The PDK used here is IHP SG13G2 with a modified .lib file: the timing, capacitance and power values were changed, while the .lef, .gds and wire RC files are unchanged. All results below are for the modified .lib, and differ from what the original PDK gives.

===== src/rtl/hazard3_timer_alarm_sched.sv =====
// Alarm scheduler: folds N 64-bit alarm slots onto the single machine-timer mtimecmp over APB.
// Latency: N_ALARMS scan cycles plus three APB writes (2 cycles each plus pready wait states).
// Backpressure: WR_ACCESS holds psel/penable until pready; slot updates are always accepted.
module hazard3_timer_alarm_sched #(
    parameter int          N_ALARMS   = 4,
    parameter int          IDX_W      = 2,
    parameter logic [15:0] TIMER_BASE = 16'h0000
) (
    input  logic                clk,
    input  logic                rst,
    input  logic                set_valid,
    input  logic [IDX_W-1:0]    set_idx,
    input  logic [63:0]         set_deadline,
    input  logic                clr_valid,
    input  logic [IDX_W-1:0]    clr_idx,
    input  logic [63:0]         mtime,
    input  logic                timer_irq,
    output logic [N_ALARMS-1:0] alarm_fired,
    output logic [N_ALARMS-1:0] alarm_pending,
    output logic                busy,
    output logic                bus_err,
    output logic [15:0]         paddr,
    output logic                psel,
    output logic                penable,
    output logic                pwrite,
    output logic [31:0]         pwdata,
    input  logic                pready,
    input  logic                pslverr
);

    typedef enum logic [1:0] {IDLE, SCAN, WR_SETUP, WR_ACCESS} state_t;

    localparam logic [15:0] ADDR_LO = TIMER_BASE + 16'h0010;
    localparam logic [15:0] ADDR_HI = TIMER_BASE + 16'h0014;

    state_t               state, state_nxt;
    logic [63:0]          deadline [N_ALARMS];
    logic [N_ALARMS-1:0]  valid;
    logic                 dirty, armed, found;
    logic [63:0]          min_dl;
    logic [IDX_W-1:0]     scan_idx;
    logic [1:0]           step;

    logic                 scan_last, expired, set_hit, fire_now, load_min;
    logic                 start_scan, xfer_done;
    logic [N_ALARMS-1:0]  fire_vec;

    assign scan_last  = (scan_idx == IDX_W'(N_ALARMS - 1));
    assign expired    = (state == SCAN) && valid[scan_idx] && (deadline[scan_idx] <= mtime);
    assign set_hit    = set_valid && (set_idx == scan_idx);
    assign fire_now   = expired && !set_hit;
    assign load_min   = (state == SCAN) && !expired && valid[scan_idx] && (deadline[scan_idx] < min_dl);
    assign start_scan = (state == IDLE) && (state_nxt == SCAN);
    assign xfer_done  = (state == WR_ACCESS) && pready;

    always_comb begin
        state_nxt = state;
        psel      = 1'b0;
        penable   = 1'b0;
        paddr     = 16'h0000;
        pwdata    = 32'h0000_0000;
        fire_vec  = '0;
        if (fire_now) fire_vec[scan_idx] = 1'b1;
        case (state)
            IDLE:      if (dirty || (timer_irq && armed)) state_nxt = SCAN;
            SCAN:      if (scan_last) state_nxt = WR_SETUP;
            WR_SETUP:  state_nxt = WR_ACCESS;
            WR_ACCESS: if (pready) state_nxt = (step == 2'd2) ? IDLE : WR_SETUP;
            default:   state_nxt = IDLE;
        endcase
        if (state == WR_SETUP || state == WR_ACCESS) begin
            psel    = 1'b1;
            penable = (state == WR_ACCESS);
            paddr   = (step == 2'd1) ? ADDR_HI : ADDR_LO;
            // Low word is parked at all-ones first so the half-written compare can never match early.
            case (step)
                2'd0:    pwdata = 32'hFFFF_FFFF;
                2'd1:    pwdata = min_dl[63:32];
                default: pwdata = min_dl[31:0];
            endcase
        end
    end

    assign pwrite        = psel;
    assign busy          = (state != IDLE);
    assign alarm_pending = valid;

    always_ff @(posedge clk or posedge rst) begin
        if (rst) state <= IDLE;
        else     state <= state_nxt;
    end

    always_ff @(posedge clk or posedge rst) begin
        if (rst) begin
            valid <= '0;
            for (int i = 0; i < N_ALARMS; i++) deadline[i] <= 64'd0;
        end else begin
            for (int i = 0; i < N_ALARMS; i++) begin
                if (set_valid && set_idx == IDX_W'(i)) begin
                    valid[i]    <= 1'b1;
                    deadline[i] <= set_deadline;
                end else if ((clr_valid && clr_idx == IDX_W'(i)) ||
                             (fire_vec[i])) begin
                    valid[i] <= 1'b0;
                end
            end
        end
    end

    always_ff @(posedge clk or posedge rst) begin
        if (rst) begin
            dirty       <= 1'b0;
            armed       <= 1'b0;
            found       <= 1'b0;
            min_dl      <= '1;
            scan_idx    <= '0;
            step        <= 2'd0;
            bus_err     <= 1'b0;
            alarm_fired <= '0;
        end else begin
            alarm_fired <= fire_vec;
            // An update racing the scan start keeps dirty so nothing is lost.
            if (set_valid || clr_valid) dirty <= 1'b1;
            else if (start_scan)        dirty <= 1'b0;
            if (start_scan) begin
                scan_idx <= '0;
                min_dl   <= '1;
                found    <= 1'b0;
            end else if (state == SCAN) begin
                scan_idx <= scan_idx + 1'b1;
                if (load_min) begin
                    min_dl <= deadline[scan_idx];
                    found  <= 1'b1;
                end
                if (scan_last) step <= 2'd0;
            end
            if (xfer_done) begin
                if (pslverr) bus_err <= 1'b1;
                if (step == 2'd2) armed <= found;
                else              step  <= step + 2'd1;
            end
        end
    end

endmodule


===== config.mk =====
export PLATFORM = ihp-sg13g2
export DESIGN_NAME = hazard3_timer_alarm_sched
export DESIGN_NICKNAME = d
export VERILOG_FILES = /design/src/rtl/hazard3_timer_alarm_sched.sv
export SDC_FILE = /design/constraint.sdc
export NUM_CORES = 1
export LEC_CHECK = 0
export BUFFER_PORTS_ARGS = -buffer_cell sg13g2_buf_2
export CAP_MARGIN = 10
export CORE_ASPECT_RATIO = 0.9
export CORE_MARGIN = 24
export CORE_UTILIZATION = 35
export DETAILED_ROUTE_END_ITERATION = 7
export HOLD_SLACK_MARGIN = 0.06
export LIB_FILES = /design/modified/sg13g2_stdcell_typ_1p20V_25C.lib
export PLACE_DENSITY_LB_ADDON = 0.05
export RECOVER_POWER = 25
export SYNTH_ARGS = -nofsm -noshare
export SYNTH_HDL_FRONTEND = slang
export SYNTH_SLANG_ARGS = --single-unit

===== constraint.sdc =====
create_clock -name clk -period 7.7 [get_ports clk]
set_input_delay 0.385 -clock clk [delete_from_list [all_inputs] [get_ports clk]]
set_output_delay 0.385 -clock clk [all_outputs]
set_load 0.02 [all_outputs]

===== ihp-sg13g2_excerpts/config.mk =====
# Some lines of ihp-sg13g2/config.mk
# The design's config.mk overrides what is set with ?=.
export DONT_USE_CELLS += \
sg13g2_lgcp_1 \
sg13g2_sighold \
sg13g2_slgcp_1 \
sg13g2_dfrbp_2
export IO_PLACER_V ?= Metal2
export IO_PLACER_H ?= Metal3
export CORE_MARGIN ?= 17.5
export PLACE_DENSITY ?= 0.65
export MIN_ROUTING_LAYER    ?= Metal2
export MAX_ROUTING_LAYER    ?= Metal5

===== ihp-sg13g2_excerpts/tech.lef =====
# Some lines of ihp-sg13g2/lef/sg13g2_tech.lef
LAYER Metal1
  TYPE ROUTING ;
  DIRECTION HORIZONTAL ;
  PITCH 0.42 ;
  WIDTH 0.16 ;
END Metal1
LAYER Metal2
  TYPE ROUTING ;
  DIRECTION VERTICAL ;
  PITCH 0.48 ;
  WIDTH 0.20 ;
END Metal2
LAYER Metal3
  TYPE ROUTING ;
  DIRECTION HORIZONTAL ;
  PITCH 0.42 ;
  WIDTH 0.20 ;
END Metal3
LAYER Metal4
  TYPE ROUTING ;
  DIRECTION VERTICAL ;
  PITCH 0.48 ;
  WIDTH 0.20 ;
END Metal4
LAYER Metal5
  TYPE ROUTING ;
  DIRECTION HORIZONTAL ;
  PITCH 0.42 ;
  WIDTH 0.20 ;
END Metal5
# Some lines of ihp-sg13g2/lef/sg13g2_stdcell.lef
SITE CoreSite
  CLASS CORE ;
  SIZE 0.48 BY 3.78 ;
END CoreSite

===== ihp-sg13g2_excerpts/setRC.tcl =====
# Some lines of ihp-sg13g2/setRC.tcl
# kohm/um and pF/um, for estimates until the routed wires are extracted.
set_layer_rc -layer Metal2 -resistance 2.53519E-03 -capacitance 1.69121E-04
set_layer_rc -layer Metal3 -resistance 1.54329E-03 -capacitance 1.82832E-04
set_layer_rc -layer Metal4 -resistance 6.31424E-04 -capacitance 1.66454E-04
set_layer_rc -layer Metal5 -resistance 6.84051E-04 -capacitance 8.57431E-05
set_wire_rc -signal -resistance 2.07259E-03 -capacitance 1.73072E-04
set_wire_rc -clock -resistance 2.48603E-03 -capacitance 1.44812E-04

===== ihp-sg13g2_excerpts/modified/cells.lib =====
/* modified .lib: these are not the original PDK's values */
/* Excerpt of the modified library that the flow read. It holds, for a selection of cell families,
   the type with the most instances after synthesis of the first run. It also covers part of the
   worst setup path after synthesis of the first run. Some of that path's arcs have their delay
   table, with only the index points near the path's slews and loads. Where several tables fit an
   arc's edges, the slowest sets its delay; tables that set no delay on this path are left out. The
   other tables are samples, cut to their first index points. Other cells, attributes and tables are
   omitted. */
/* /design/modified/sg13g2_stdcell_typ_1p20V_25C.lib (modified) */
library (sg13g2_stdcell_typ_1p20V_25C) {
  delay_model : table_lookup;
  capacitive_load_unit (1,pf);
  leakage_power_unit : "1pW";
  time_unit : "1ns";
  voltage_unit : "1V";
  nom_voltage : 1.2;
  power_lut_template (POWER_7x7ds1) {
    variable_1 : input_transition_time;
    variable_2 : total_output_net_capacitance;
  }
  lu_table_template (TIMING_DELAY_7x7ds1) {
    variable_1 : input_net_transition;
    variable_2 : total_output_net_capacitance;
  }
  power_lut_template (passive_POWER_7x1ds1) {
    variable_1 : input_transition_time;
  }
  cell (sg13g2_a221oi_1) {
    area : 14.5152;
    cell_leakage_power : 173.642;
    pin (Y) {
      direction : "output";
      function : "!((A1*A2)+(B1*B2)+C1)";
      timing () {
        related_pin : "B2";
        timing_sense : negative_unate;
        timing_type : combinational;
        when : "(A1 * !A2 * B1 * !C1)";
        cell_rise (TIMING_DELAY_7x7ds1) {
          index_1 ("0.0186, 0.0966, 0.174");
          index_2 ("0.001, 0.0234");
          values ( \
            "0.0901622, 0.257796", \
            "0.114464, 0.283576", \
            "0.132291, 0.306046" \
          );
        }
      }
    }
    pin (A1) {
      direction : "input";
      capacitance : 0.00314454;
      rise_capacitance : 0.00311773;
      fall_capacitance : 0.00317136;
    }
    pin (A2) {
      direction : "input";
      capacitance : 0.00318262;
      rise_capacitance : 0.00323381;
      fall_capacitance : 0.00313144;
    }
    pin (B1) {
      direction : "input";
      capacitance : 0.0031;
      rise_capacitance : 0.00309118;
      fall_capacitance : 0.00310882;
    }
    pin (B2) {
      direction : "input";
      capacitance : 0.00320183;
      rise_capacitance : 0.00327036;
      fall_capacitance : 0.0031333;
    }
    pin (C1) {
      direction : "input";
      capacitance : 0.00302725;
      rise_capacitance : 0.00310937;
      fall_capacitance : 0.00294514;
    }
  }
  cell (sg13g2_and2_1) {
    area : 9.072;
    cell_leakage_power : 148.619;
    pin (X) {
      direction : "output";
      function : "(A*B)";
      timing () {
        related_pin : "A";
        timing_sense : positive_unate;
        timing_type : combinational;
        cell_rise (TIMING_DELAY_7x7ds1) {
          index_1 ("0.0186, 0.0966, 0.174");
          index_2 ("0.001, 0.0234, 0.039");
          values ( \
            "0.0649715, 0.13238, 0.175209", \
            "0.0965175, 0.16488, 0.207635", \
            "0.117219, 0.186391, 0.229367" \
          );
        }
      }
    }
    pin (A) {
      direction : "input";
      capacitance : 0.00310192;
      rise_capacitance : 0.00310413;
      fall_capacitance : 0.0030997;
    }
    pin (B) {
      direction : "input";
      capacitance : 0.00309407;
      rise_capacitance : 0.00315919;
      fall_capacitance : 0.00302894;
    }
  }
  cell (sg13g2_buf_1) {
    area : 7.2576;
    cell_leakage_power : 118.039;
    pin (X) {
      direction : "output";
      function : "A";
      internal_power () {
        related_pin : "A";
        rise_power (POWER_7x7ds1) {
          index_1 ("0.0186, 0.0966, 0.174");
          index_2 ("0.001, 0.0234, 0.039");
          values ( \
            "0.00537155, 0.00575695, 0.00574706", \
            "0.00511647, 0.00543236, 0.00550456", \
            "0.00515218, 0.00538392, 0.00539202" \
          );
        }
      }
    }
    pin (A) {
      direction : "input";
      capacitance : 0.00215022;
      rise_capacitance : 0.00217809;
      fall_capacitance : 0.00212235;
    }
  }
  cell (sg13g2_buf_4) {
    area : 14.5152;
    pin (X) {
      direction : "output";
      function : "A";
      timing () {
        related_pin : "A";
        timing_sense : positive_unate;
        timing_type : combinational;
        cell_rise (TIMING_DELAY_7x7ds1) {
          index_1 ("0.0186, 0.0966");
          index_2 ("0.001, 0.0936, 0.156");
          values ( \
            "0.0701541, 0.145007, 0.188589", \
            "0.111436, 0.18746, 0.230816" \
          );
        }
      }
    }
    pin (A) {
      direction : "input";
      capacitance : 0.00351704;
      rise_capacitance : 0.00366624;
      fall_capacitance : 0.00336785;
    }
  }
  cell (sg13g2_dfrbpq_1) {
    area : 48.9888;
    cell_leakage_power : 510.516;
    pin (Q) {
      direction : "output";
      function : "IQ";
      timing () {
        related_pin : "CLK";
        timing_sense : non_unate;
        timing_type : rising_edge;
        cell_rise (TIMING_DELAY_7x7ds1) {
          index_1 ("0.0186, 0.0966");
          index_2 ("0.001, 0.0234");
          values ( \
            "0.193827, 0.274729", \
            "0.240415, 0.32203" \
          );
        }
      }
    }
    pin (CLK) {
      direction : "input";
      capacitance : 0.00324053;
      rise_capacitance : 0.00347414;
      fall_capacitance : 0.00296797;
      internal_power () {
        rise_power (passive_POWER_7x1ds1) {
          index_1 ("0.0186, 0.0966");
          values ( \
            "0.0104945, 0.0101275" \
          );
        }
      }
    }
    pin (D) {
      direction : "input";
      capacitance : 0.00166096;
      rise_capacitance : 0.00164915;
      fall_capacitance : 0.00167277;
    }
    pin (RESET_B) {
      direction : "input";
      capacitance : 0.00595139;
      rise_capacitance : 0.00596301;
      fall_capacitance : 0.0059417;
    }
    ff (IQ,IQN) {
      clear : "RESET_B'";
      clocked_on : "CLK";
      next_state : "D";
    }
  }
  cell (sg13g2_inv_1) {
    area : 5.4432;
    cell_leakage_power : 100.175;
    pin (Y) {
      direction : "output";
      function : "!(A)";
      timing () {
        related_pin : "A";
        timing_sense : negative_unate;
        timing_type : combinational;
        cell_rise (TIMING_DELAY_7x7ds1) {
          index_1 ("0.0186, 0.0966, 0.174");
          index_2 ("0.001, 0.0234");
          values ( \
            "0.0146009, 0.0602768", \
            "0.0282817, 0.0904391", \
            "0.0351161, 0.114331" \
          );
        }
      }
    }
    pin (A) {
      direction : "input";
      capacitance : 0.0040431;
      rise_capacitance : 0.00411607;
      fall_capacitance : 0.00397015;
    }
  }
  cell (sg13g2_mux2_1) {
    area : 18.144;
    cell_leakage_power : 243.876;
    pin (X) {
      direction : "output";
      function : "(!S*A0)+(S*A1)";
      timing () {
        related_pin : "S";
        timing_sense : negative_unate;
        timing_type : combinational;
        when : "(A0 * !A1)";
        cell_fall (TIMING_DELAY_7x7ds1) {
          index_1 ("0.0186, 0.0966, 0.174");
          index_2 ("0.001, 0.0234, 0.039");
          values ( \
            "0.16217, 0.23948, 0.281749", \
            "0.201231, 0.278456, 0.320868", \
            "0.226121, 0.303209, 0.345795" \
          );
        }
      }
      internal_power () {
        related_pin : "S";
        rise_power (POWER_7x7ds1) {
          index_1 ("0.0186, 0.0966");
          index_2 ("0.001, 0.0234, 0.039");
          values ( \
            "0.00508299, 0.00529613, 0.00531153", \
            "0.00503184, 0.00523417, 0.00526687" \
          );
        }
      }
    }
    pin (A0) {
      direction : "input";
      capacitance : 0.00269713;
      rise_capacitance : 0.00273832;
      fall_capacitance : 0.00265594;
    }
    pin (A1) {
      direction : "input";
      capacitance : 0.00279807;
      rise_capacitance : 0.00283909;
      fall_capacitance : 0.00275705;
    }
    pin (S) {
      direction : "input";
      capacitance : 0.0048988;
      rise_capacitance : 0.00494369;
      fall_capacitance : 0.00485391;
    }
  }
  cell (sg13g2_nand2_1) {
    area : 7.2576;
    cell_leakage_power : 92.62;
    pin (Y) {
      direction : "output";
      function : "!(A*B)";
    }
    pin (A) {
      direction : "input";
      capacitance : 0.00328996;
      rise_capacitance : 0.00333751;
      fall_capacitance : 0.00324241;
    }
    pin (B) {
      direction : "input";
      capacitance : 0.00339506;
      rise_capacitance : 0.00352947;
      fall_capacitance : 0.00326063;
    }
  }
  cell (sg13g2_nand4_1) {
    area : 10.8864;
    pin (Y) {
      direction : "output";
      function : "!(A*B*C*D)";
      timing () {
        related_pin : "B";
        timing_sense : negative_unate;
        timing_type : combinational;
        cell_fall (TIMING_DELAY_7x7ds1) {
          index_1 ("0.0186, 0.0966");
          index_2 ("0.001, 0.0234");
          values ( \
            "0.061252, 0.21431", \
            "0.0835099, 0.241853" \
          );
        }
      }
    }
    pin (A) {
      direction : "input";
      capacitance : 0.00327297;
      rise_capacitance : 0.00330882;
      fall_capacitance : 0.00323712;
    }
    pin (B) {
      direction : "input";
      capacitance : 0.00343179;
      rise_capacitance : 0.00354196;
      fall_capacitance : 0.00332161;
    }
    pin (C) {
      direction : "input";
      capacitance : 0.00345314;
      rise_capacitance : 0.0035778;
      fall_capacitance : 0.00332848;
    }
    pin (D) {
      direction : "input";
      capacitance : 0.00341925;
      rise_capacitance : 0.00355825;
      fall_capacitance : 0.00328026;
    }
  }
  cell (sg13g2_nor2b_1) {
    area : 9.072;
    cell_leakage_power : 255.306;
    pin (Y) {
      direction : "output";
      function : "!(A+!B_N)";
    }
    pin (A) {
      direction : "input";
      capacitance : 0.00321583;
      rise_capacitance : 0.00329712;
      fall_capacitance : 0.00313454;
    }
    pin (B_N) {
      direction : "input";
      capacitance : 0.00249252;
      rise_capacitance : 0.00252574;
      fall_capacitance : 0.00245931;
    }
  }
  cell (sg13g2_nor4_1) {
    area : 10.8864;
    pin (Y) {
      direction : "output";
      function : "!(A+B+C+D)";
      timing () {
        related_pin : "B";
        timing_sense : negative_unate;
        timing_type : combinational;
        cell_rise (TIMING_DELAY_7x7ds1) {
          index_1 ("0.0186, 0.0966, 0.174");
          index_2 ("0.001, 0.0234");
          values ( \
            "0.08212, 0.279584", \
            "0.100666, 0.299039", \
            "0.113068, 0.314582" \
          );
        }
      }
    }
    pin (A) {
      direction : "input";
      capacitance : 0.00328543;
      rise_capacitance : 0.00324764;
      fall_capacitance : 0.0033232;
    }
    pin (B) {
      direction : "input";
      capacitance : 0.0033033;
      rise_capacitance : 0.00329326;
      fall_capacitance : 0.00331333;
    }
    pin (C) {
      direction : "input";
      capacitance : 0.00326956;
      rise_capacitance : 0.00328479;
      fall_capacitance : 0.00325433;
    }
    pin (D) {
      direction : "input";
      capacitance : 0.00311585;
      rise_capacitance : 0.00321691;
      fall_capacitance : 0.0030148;
    }
  }
  cell (sg13g2_o21ai_1) {
    area : 9.072;
    cell_leakage_power : 126.64;
    pin (Y) {
      direction : "output";
      function : "!((A1+A2)*B1)";
      timing () {
        related_pin : "A1";
        timing_sense : negative_unate;
        timing_type : combinational;
        cell_rise (TIMING_DELAY_7x7ds1) {
          index_1 ("0.0186, 0.0966, 0.174");
          index_2 ("0.001, 0.0234");
          values ( \
            "0.0541416, 0.181138", \
            "0.0772321, 0.207386", \
            "0.092246, 0.22985" \
          );
        }
      }
    }
    pin (A1) {
      direction : "input";
      capacitance : 0.00330412;
      rise_capacitance : 0.0033949;
      fall_capacitance : 0.00321334;
    }
    pin (A2) {
      direction : "input";
      capacitance : 0.00327379;
      rise_capacitance : 0.00345699;
      fall_capacitance : 0.00309059;
    }
    pin (B1) {
      direction : "input";
      capacitance : 0.00314544;
      rise_capacitance : 0.00323363;
      fall_capacitance : 0.00305725;
    }
  }
  cell (sg13g2_or2_1) {
    area : 9.072;
    cell_leakage_power : 221.747;
    pin (X) {
      direction : "output";
      function : "(A+B)";
    }
    pin (A) {
      direction : "input";
      capacitance : 0.00293781;
      rise_capacitance : 0.00292657;
      fall_capacitance : 0.00294905;
    }
    pin (B) {
      direction : "input";
      capacitance : 0.00273357;
      rise_capacitance : 0.00279526;
      fall_capacitance : 0.00267187;
    }
  }
  cell (sg13g2_or4_1) {
    area : 14.5152;
    pin (X) {
      direction : "output";
      function : "(A+B+C+D)";
      timing () {
        related_pin : "B";
        timing_sense : positive_unate;
        timing_type : combinational;
        cell_fall (TIMING_DELAY_7x7ds1) {
          index_1 ("0.0186, 0.0966");
          index_2 ("0.001, 0.0234, 0.039");
          values ( \
            "0.132367, 0.195828, 0.225931", \
            "0.151731, 0.215307, 0.245542" \
          );
        }
      }
    }
    pin (A) {
      direction : "input";
      capacitance : 0.00307954;
      rise_capacitance : 0.00309521;
      fall_capacitance : 0.00306387;
    }
    pin (B) {
      direction : "input";
      capacitance : 0.00297161;
      rise_capacitance : 0.00301338;
      fall_capacitance : 0.00292985;
    }
    pin (C) {
      direction : "input";
      capacitance : 0.00293262;
      rise_capacitance : 0.00299329;
      fall_capacitance : 0.00287197;
    }
    pin (D) {
      direction : "input";
      capacitance : 0.00283493;
      rise_capacitance : 0.00295902;
      fall_capacitance : 0.00271083;
    }
  }
  cell (sg13g2_tielo) {
    area : 7.2576;
    cell_leakage_power : 115.118;
    pin (L_LO) {
      direction : "output";
      function : "0";
    }
  }
  cell (sg13g2_xnor2_1) {
    area : 14.5152;
    cell_leakage_power : 296.046;
    pin (Y) {
      direction : "output";
      function : "!(A^B)";
      timing () {
        related_pin : "A";
        timing_sense : non_unate;
        timing_type : combinational;
        cell_rise (TIMING_DELAY_7x7ds1) {
          index_1 ("0.0186, 0.0966, 0.174");
          index_2 ("0.001, 0.0234");
          values ( \
            "0.0386212, 0.132355", \
            "0.0581758, 0.155194", \
            "0.0703235, 0.174921" \
          );
        }
      }
    }
    pin (A) {
      direction : "input";
      capacitance : 0.00640884;
      rise_capacitance : 0.00644668;
      fall_capacitance : 0.006371;
    }
    pin (B) {
      direction : "input";
      capacitance : 0.00580067;
      rise_capacitance : 0.00582496;
      fall_capacitance : 0.00577639;
    }
  }
}

(results with the modified .lib)
======== Cells and area after synthesis of the first run, for the excerpt's cell types ========
cells by type
  cell              count  area (µm²)
  mux2_1            362    6568.1
  dfrbpq_1          338    16558.2
  buf_1             163    1183.0
  inv_1             120    653.2
  nor2b_1           94     852.8
  xnor2_1           67     972.5
  o21ai_1           58     526.2
  a221oi_1          51     740.3
  nand2_1           43     312.1
  or2_1             29     263.1
  nand4_1           24     261.3
  and2_1            23     208.7
  nor4_1            11     119.8
  buf_4             7      101.6
  or4_1             7      101.6
  tielo             1      7.3
  other types (18)  399    6218.5
  all cells         1797   35648.1

======== Worst setup path after synthesis of the first run, arc by arc ========
OpenSTA, ideal clock, no wires.
start of the path
  path kind ............................... reg-to-reg
  launch clock arrival .................... 0.0000 ns
arc by arc
  cell      arc       transitions   input transition (ns)  fanout  output load (pF)  arc delay (ns)  arrival at the output (ns)
  dfrbpq_1  CLK -> Q  rise -> rise  0.0000                 1       0.0083            0.2089          0.2089
  buf_8     A -> X    rise -> rise  0.0559                 5       0.0616            0.0968          0.3058
  buf_16    A -> X    rise -> rise  0.0446                 10      0.0836            0.0841          0.3899
  buf_8     A -> X    rise -> rise  0.0352                 10      0.0756            0.0923          0.4822
  buf_8     A -> X    rise -> rise  0.0505                 10      0.0382            0.0851          0.5673
  buf_4     A -> X    rise -> rise  0.0333                 10      0.0431            0.1120          0.6793
  buf_2     A -> X    rise -> rise  0.0588                 10      0.0454            0.1424          0.8218
  mux2_1    S -> X    rise -> fall  0.1006                 1       0.0031            0.2099          1.0316
  a221oi_1  B2 -> Y   fall -> rise  0.0423                 1       0.0035            0.1166          1.1482
  nand4_1   B -> Y    rise -> fall  0.0964                 1       0.0029            0.0971          1.2453
  or4_1     B -> X    fall -> fall  0.0676                 1       0.0027            0.1494          1.3947
  a21o_1    B1 -> X   fall -> fall  0.0301                 2       0.0063            0.0926          1.4873
  nor4_1    B -> Y    fall -> rise  0.0313                 1       0.0033            0.1054          1.5926
  nor2_1    B -> Y    rise -> fall  0.0891                 1       0.0033            0.0360          1.6287
  nand4_1   D -> Y    fall -> rise  0.0233                 1       0.0037            0.0380          1.6666
  buf_4     A -> X    rise -> rise  0.0347                 2       0.0201            0.0942          1.7608
  buf_16    A -> X    rise -> rise  0.0375                 10      0.1071            0.0853          1.8462
  buf_16    A -> X    rise -> rise  0.0406                 10      0.0494            0.0754          1.9216
  mux2_1    S -> X    rise -> fall  0.0269                 1       0.0017            0.1686          2.0902
end of the path
  arrival time ............................ 2.0902 ns
  required time ........................... 7.5460 ns
  path slack .............................. 5.4558 ns

(results with the modified .lib)
==> results.json, run 1 <==
{
  "hold_ws_ns": 0.3303,
  "hold_viol": 0,
  "io_pins": 200,
  "vias_per_cell": 6.811,
  "cts_setup_buffers": 0,
  "grt_pass1_vias": 14690,
  "yosysWarnings": 1,
  "crit_path_top_delay_cell": "mux4_1",
  "post-dp-hpwl_um": 68740,
  "antenna_found_initial": 0,
  "cp-start-kind": "flip-flop",
  "synth_area_leaders": "dfrbpq_1 46%, mux2_1 18%, mux4_1 6.9%",
  "antenna_cells": 0,
  "post_synth_inst_count": 1797,
  "ir_drop_mv": 2.156,
  "core_sq_um": 100300,
  "required_ns": 7.83,
  "critPathKind": "flip-flop to flip-flop",
  "drv_slew": 0,
  "detail_route.first_pass.iterations": 4,
  "tns_ns": 0,
  "cts_tree": "built",
  "ctsHoldBuffers": 0,
  "critPathBufInv": 8,
  "clock-sinks": 338,
  "tightest_slew_ns": 0.4293,
  "syn-mean-instance-area_sq_um": 19.84,
  "nFillCells": 6100,
  "wl_per_cell_um": 42.34,
  "core.rowCount": 79,
  "dr.first_iter.drc_count": 623,
  "crit_top_cell": "buf_1",
  "die_area_sq_um": 134800,
  "die_w_um": 384.4,
  "yosysSeqAreaShare_pct": 46.45,
  "post_cts_resized": 0,
  "fin_crit_ns": 4.487,
  "maxCapViolCount": 0,
  "critical_path.top_delay_family": "buffers and inverters",
  "die_h_um": 350.8,
  "grt.total_usage_pct": 8.105,
  "cts_made_buffers": 52,
  "synth_comb_area_leader": "multiplexers",
  "grt_first_pass_wirelength_um": 122300,
  "path_max_fanout": 8,
  "synthMuxAreaShare_pct": 25.37,
  "routed_wl_um": 85180,
  "drv_fanout": 0,
  "setup_violations": 0,
  "syn_to_final_growth_pct": 9.660,
  "htreeDepth": 3,
  "synth_seq_cells": 338,
  "antenna_left": 0,
  "crit_arrival_ns": 4.62,
  "fmax_mhz": 222.9,
  "drc": 0,
  "outcome": "complete, no violations",
  "synth-xor-area-share_pct": 3.176,
  "synth_top_area_share_pct": 46.45,
  "grt_start_max_net_pins": 9,
  "power_density_nw_per_um2": 178.6,
  "endpoint_kind": "flip-flop",
  "synth-simple-area-share_pct": 11.01,
  "insertion_delay_ns": 0.28,
  "fin_nets": 2147,
  "hp-class": "flip-flop to flip-flop",
  "place_inst": 1954,
  "skew_ns": 0.01066,
  "port_buffers": 185,
  "yosys.cell_types.count": 34,
  "place.gp.congestion": 0.4950,
  "start_util_pct": 35.53,
  "fin_crit_sh_pct": 58.27,
  "grt-ovfl-total": 0,
  "rsz0062_at_grt": "false",
  "synth_top_area_cell": "dfrbpq_1",
  "vias": 13700,
  "drive_gt1_share_pct": 11.68,
  "relSlewSlack_pct": 82.88,
  "layoutNonFillerInstCount": 2012,
  "netlist_area_sq_um": 35650,
  "cts_buffer_depth": 3,
  "max_stage_delay_ns": 0.45,
  "clk_pin_slew_ns": 0.03,
  "nWellTaps": 0,
  "p_leak_nw": 7655,
  "synth_compound_area_share_pct": 6.114,
  "path_cells": "buf_1, buf_1, buf_1, buf_1, mux4_1, a22oi_1, nand3_1, or4_1, nor4_2, o21ai_1, a221oi_1, or4_1, nand4_1, buf_1, buf_1, buf_1, buf_1, mux2_1",
  "cts.root.buffer_cell": "buf_16"
}
[logic make-up after synthesis]
group / Yosys count
xor gates and xnor gates: 78
buffers and inverters: 328
muxes: 427
and+or+nand+nor: 427
DFF: 338
AOI/OAI and AO/OA: 198
other: 1
[worst paths after layout]
| check | cells after the start | to | start | slack [ns] |
|---|---|---|---|---|
| max | 18 | min_dl[47] | scan_idx[0] | 3.21 |
| min | 1 | bus_err | bus_err | 0.33 |
| max reg2reg | 18 | min_dl[47] | scan_idx[0] | 3.21 |
| min reg2reg | 1 | bus_err | bus_err | 0.33 |
| max in group asynchronous | 9 | deadline[65] | rst | 5.31 |
| min in group asynchronous | 2 | deadline[146] | rst | 0.47 |
[sequential cells by signal, summed over array words and instances, names as in the netlist, 2 cells and up]
name and count:
deadline 256, min_dl 64, alarm_fired 4, alarm_pending 4, scan_idx 2, state 2, step 2
[synth_stat cells]
library cell / n
buf_4: 7
nand4_1: 24
buf_16: 10
nor4_2: 3
nor4_1: 11
and2_1: 23
dfrbpq_1: 338
xnor2_1: 67
a22oi_1: 33
nand2_1: 43
inv_1: 120
nand3b_1: 7
or2_1: 29
or4_1: 7
nor2b_1: 94
and4_1: 6
buf_2: 15
a21o_1: 13
o21ai_1: 58
and3_1: 10
nor2_1: 68
tielo: 1
a221oi_1: 51
inv_2: 2
nor3_1: 33
a21oi_1: 43
nand2b_1: 30
mux2_1: 362
mux4_1: 65
nand3_1: 34
buf_8: 11
or3_1: 5
buf_1: 163
xor2_1: 11
[cell usage in the layout, fill, tap and decap left out, types with 5 or more instances in the layout]
cell type,netlist,layout
buf_1,163,178
a21o_1,13,13
buf_2,15,172
or3_1,5,5
a22oi_1,33,33
dfrbpq_1,338,338
tielo,1,14
nor2b_1,94,94
a21oi_1,43,43
and2_1,23,23
buf_16,10,58
mux2_1,362,362
nand2_1,43,43
nand3_1,34,34
or2_1,29,29
and3_1,10,10
nor4_1,11,11
inv_1,120,120
nand4_1,24,24
nor3_1,33,33
or4_1,7,7
a221oi_1,51,51
mux4_1,65,65
and4_1,6,6
o21ai_1,58,58
xor2_1,11,11
nor2_1,68,68
xnor2_1,67,67
nand2b_1,30,30
nand3b_1,7,7
[report_power, final]
| part | switching, mW | total [mW] | internal (mW) |
|---|---|---|---|
| registers | 0.291 | 3.11 | 2.81 |
| logic | 1.40 | 2.26 | 0.852 |
| clock network | 0.584 | 1.62 | 1.03 |
[area by class of cell]
cell class              count  area [sq um]  share of cell area (%)
flip-flops and latches    338         16560                   42.36
multi-input cells        1130         16280                   41.65
repair buffers            350          2852                   7.296
clock buffers              58          2631                   6.730
inverters                 122         667.7                   1.708
tie cells                  14         101.6                  0.2599
[per-layer routing]
metal	vias to the layer above	routed length (um)	global-route usage (%)
Metal4	0	818	0.003135
Metal5	-	0	0
Metal1	7027	-	-
Metal2	6549	48540	20.90
Metal3	127	35830	12.38
[per-stage QoR]
step	setup WS, ns	utilization [%]	instance area [sq um]	total power, mW
after CTS	3.128	38.99	39120	7.040
after detailed placement	3.145	36.36	36490	5.415
final	3.213	38.96	39090	6.982
after global placement	3.293	36.36	36490	5.402
after global routing	2.810	38.96	39090	7.366
after floorplan	2.136	-	35740	4.856
Note: power is estimated with default switching activity, not from simulation.
==> run 2, diff against run 1 <==
Clock period 7.7 ns to 3.9 ns, I/O delays scaled along.
(results with the modified .lib)
==> run 2 against run 1 <==
Effect of this change:
- non-clock buffer count is 19 higher
- highest routed layer unchanged
- wire length is 0.99% higher
- setup slack worse by 2.6 ns
- critical path type unchanged
- fmax is 37% higher
- critical endpoint is now min_dl[14]
==> results.json, run 2 (synthesis results as in run 1) <==
{
  "start_util_pct": 35.53,
  "power.internal_mw": 9.334,
  "p_clk_share_pct": 23.0,
  "switching_share_pct": 32.58,
  "io_pins": 200,
  "wl_per_cell_um": 42.36,
  "fin_ws_ns": 0.6201,
  "antenna_found_initial": 0,
  "nWellTaps": 0,
  "detail_route.first_pass.iterations": 4,
  "cts.root.buffer_cell": "buf_16",
  "relSlewSlack_pct": 78.70,
  "core.rowCount": 79,
  "syn_to_final_growth_pct": 10.44,
  "top_regs": "deadline: 256 flops, min_dl: 64 flops",
  "grt_first_pass_wirelength_um": 123200,
  "die_w_um": 384.4,
  "htreeDepth": 3,
  "vias_per_cell": 6.735,
  "clock-sinks": 338,
  "rsz0062_at_grt": "false",
  "cts_made_buffers": 52,
  "power_frac_seq_pct": 44.2,
  "fin_nets": 2166,
  "crit_arrival_ns": 3.41,
  "place_area_sq_um": 36770,
  "vias": 13680,
  "insertion_delay_ns": 0.28,
  "endpoint_kind": "flip-flop",
  "drv_fanout": 0,
  "fin_crit_ns": 3.280,
  "wl_metal4_um": 795,
  "ir_drop_mv": 8.994,
  "fmax_mhz": 304.9,
  "power_density_nw_per_um2": 351.9,
  "mostFrequentLayoutCells": "362 x mux2_1, 338 x dfrbpq_1, 198 x buf_2",
  "required_ns": 4.03,
  "antenna_left": 0,
  "wl_metal2_um": 49190,
  "fin_crit_sh_pct": 84.10,
  "utilization_pct": 39.24,
  "setup_violations": 0,
  "p_sw_mw": 4.514,
  "comb_power_share_pct": 32.7,
  "cts_tree": "built",
  "post-place-ws_ns": 0.5237,
  "wl_metal3_um": 36040,
  "die_area_sq_um": 134800,
  "routed_wl_um": 86030,
  "post-dp-hpwl_um": 69640,
  "ctsHoldBuffers": 0,
  "critPathKind": "flip-flop to flip-flop",
  "tns_ns": 0,
  "largest_reg_flops": 256,
  "cp-start-kind": "flip-flop",
  "drv_slew": 0,
  "drive_gt1_share_pct": 13.24,
  "grt.total_usage_pct": 8.216,
  "post_cts_resized": 0,
  "grt-ovfl-total": 0,
  "largest_register": "deadline",
  "antenna_cells": 0,
  "dr.first_iter.drc_count": 622,
  "grt_pass1_vias": 14770,
  "drc": 0,
  "core_sq_um": 100300,
  "path_max_fanout": 8,
  "grt_start_max_net_pins": 9,
  "layout_commonest_cell": "mux2_1",
  "hp-class": "primary input to flip-flop",
  "place.gp.congestion": 0.4979,
  "hold_ws_ns": 0.1423,
  "clk_pin_slew_ns": 0.03,
  "final_area_sq_um": 39370,
  "tightest_slew_ns": 0.5341,
  "p_leak_nw": 7621,
  "maxCapViolCount": 0,
  "outcome": "complete, no violations",
  "hold_viol": 0,
  "port_buffers": 185,
  "cts_buffer_depth": 3,
  "cts_setup_buffers": 0,
  "die_h_um": 350.8,
  "skew_ns": 0.006953
}
-- run 2: cell types whose count changed in the layout (fill, tap and decap cells not counted), sizes merged --
cell,before,now
buf,408,427
-- run 2: area by class of cell --
cell class	count	area, sq um
clock buffer	58	2631
sequential	338	16560
timing repair buffer	369	3132
multi-input combinational	1130	16280
inverter	122	667.7
tie	14	101.6
fill	6082	60960
-- run 2: path summary, 6_finish.rpt --
| check | startpoint | cells past startpoint | slack, ns | end |
|---|---|---|---|---|
| min in group asynchronous | rst | 3 | 0.60 | deadline[40] |
| max in group asynchronous | rst | 7 | 2.12 | deadline[196] |
| worst min-delay path | pslverr | 3 | 0.14 | bus_err |
| worst max register to register | scan_idx[0] | 16 | 0.62 | min_dl[14] |
| worst min register to register | bus_err | 1 | 0.32 | bus_err |
| worst max-delay path | scan_idx[0] | 16 | 0.62 | min_dl[14] |
-- run 2: power by group through the flow --
stage                     sequential [mW]  clock [mW]  combinational [mW]
after floorplan                      5.83           0                3.71
after global placement               6.17           0                4.58
after detailed placement             6.17           0                4.59
after CTS                            6.14        3.22                4.61
after global routing                 6.22        3.36                5.05
final                                6.13        3.19                4.54
-- run 2: stage by stage --
stage,instances,total power [mW]
2_1_floorplan,1810,9.539
3_3_place_gp,1973,10.75
3_5_place_dp,1973,10.76
4_1_cts,2031,13.97
5_1_grt,2031,14.63
6_report,2031,13.86
-- run 2: worst max-delay path, cell delays in order (launching register included) --
cell      delay (ns)
dfrbpq_1        0.44
buf_2           0.28
buf_8           0.16
buf_8           0.10
buf_2           0.15
mux4_1          0.31
xnor2_1         0.08
nand4_1         0.20
nand3b_1        0.24
nor4_2          0.12
o21ai_1         0.06
a221oi_1        0.08
or4_1           0.10
nand4_1         0.26
buf_4           0.18
buf_1           0.17
mux2_1          0.19
-- run 2: per-layer routing --
layer	vias to the layer above	part of all wire, %	global-route usage, %
Metal3	143	42	12.65
Metal2	6470	57	21.08
Metal1	7065	-	-
Metal5	-	0	0
Metal4	0	0.92	0
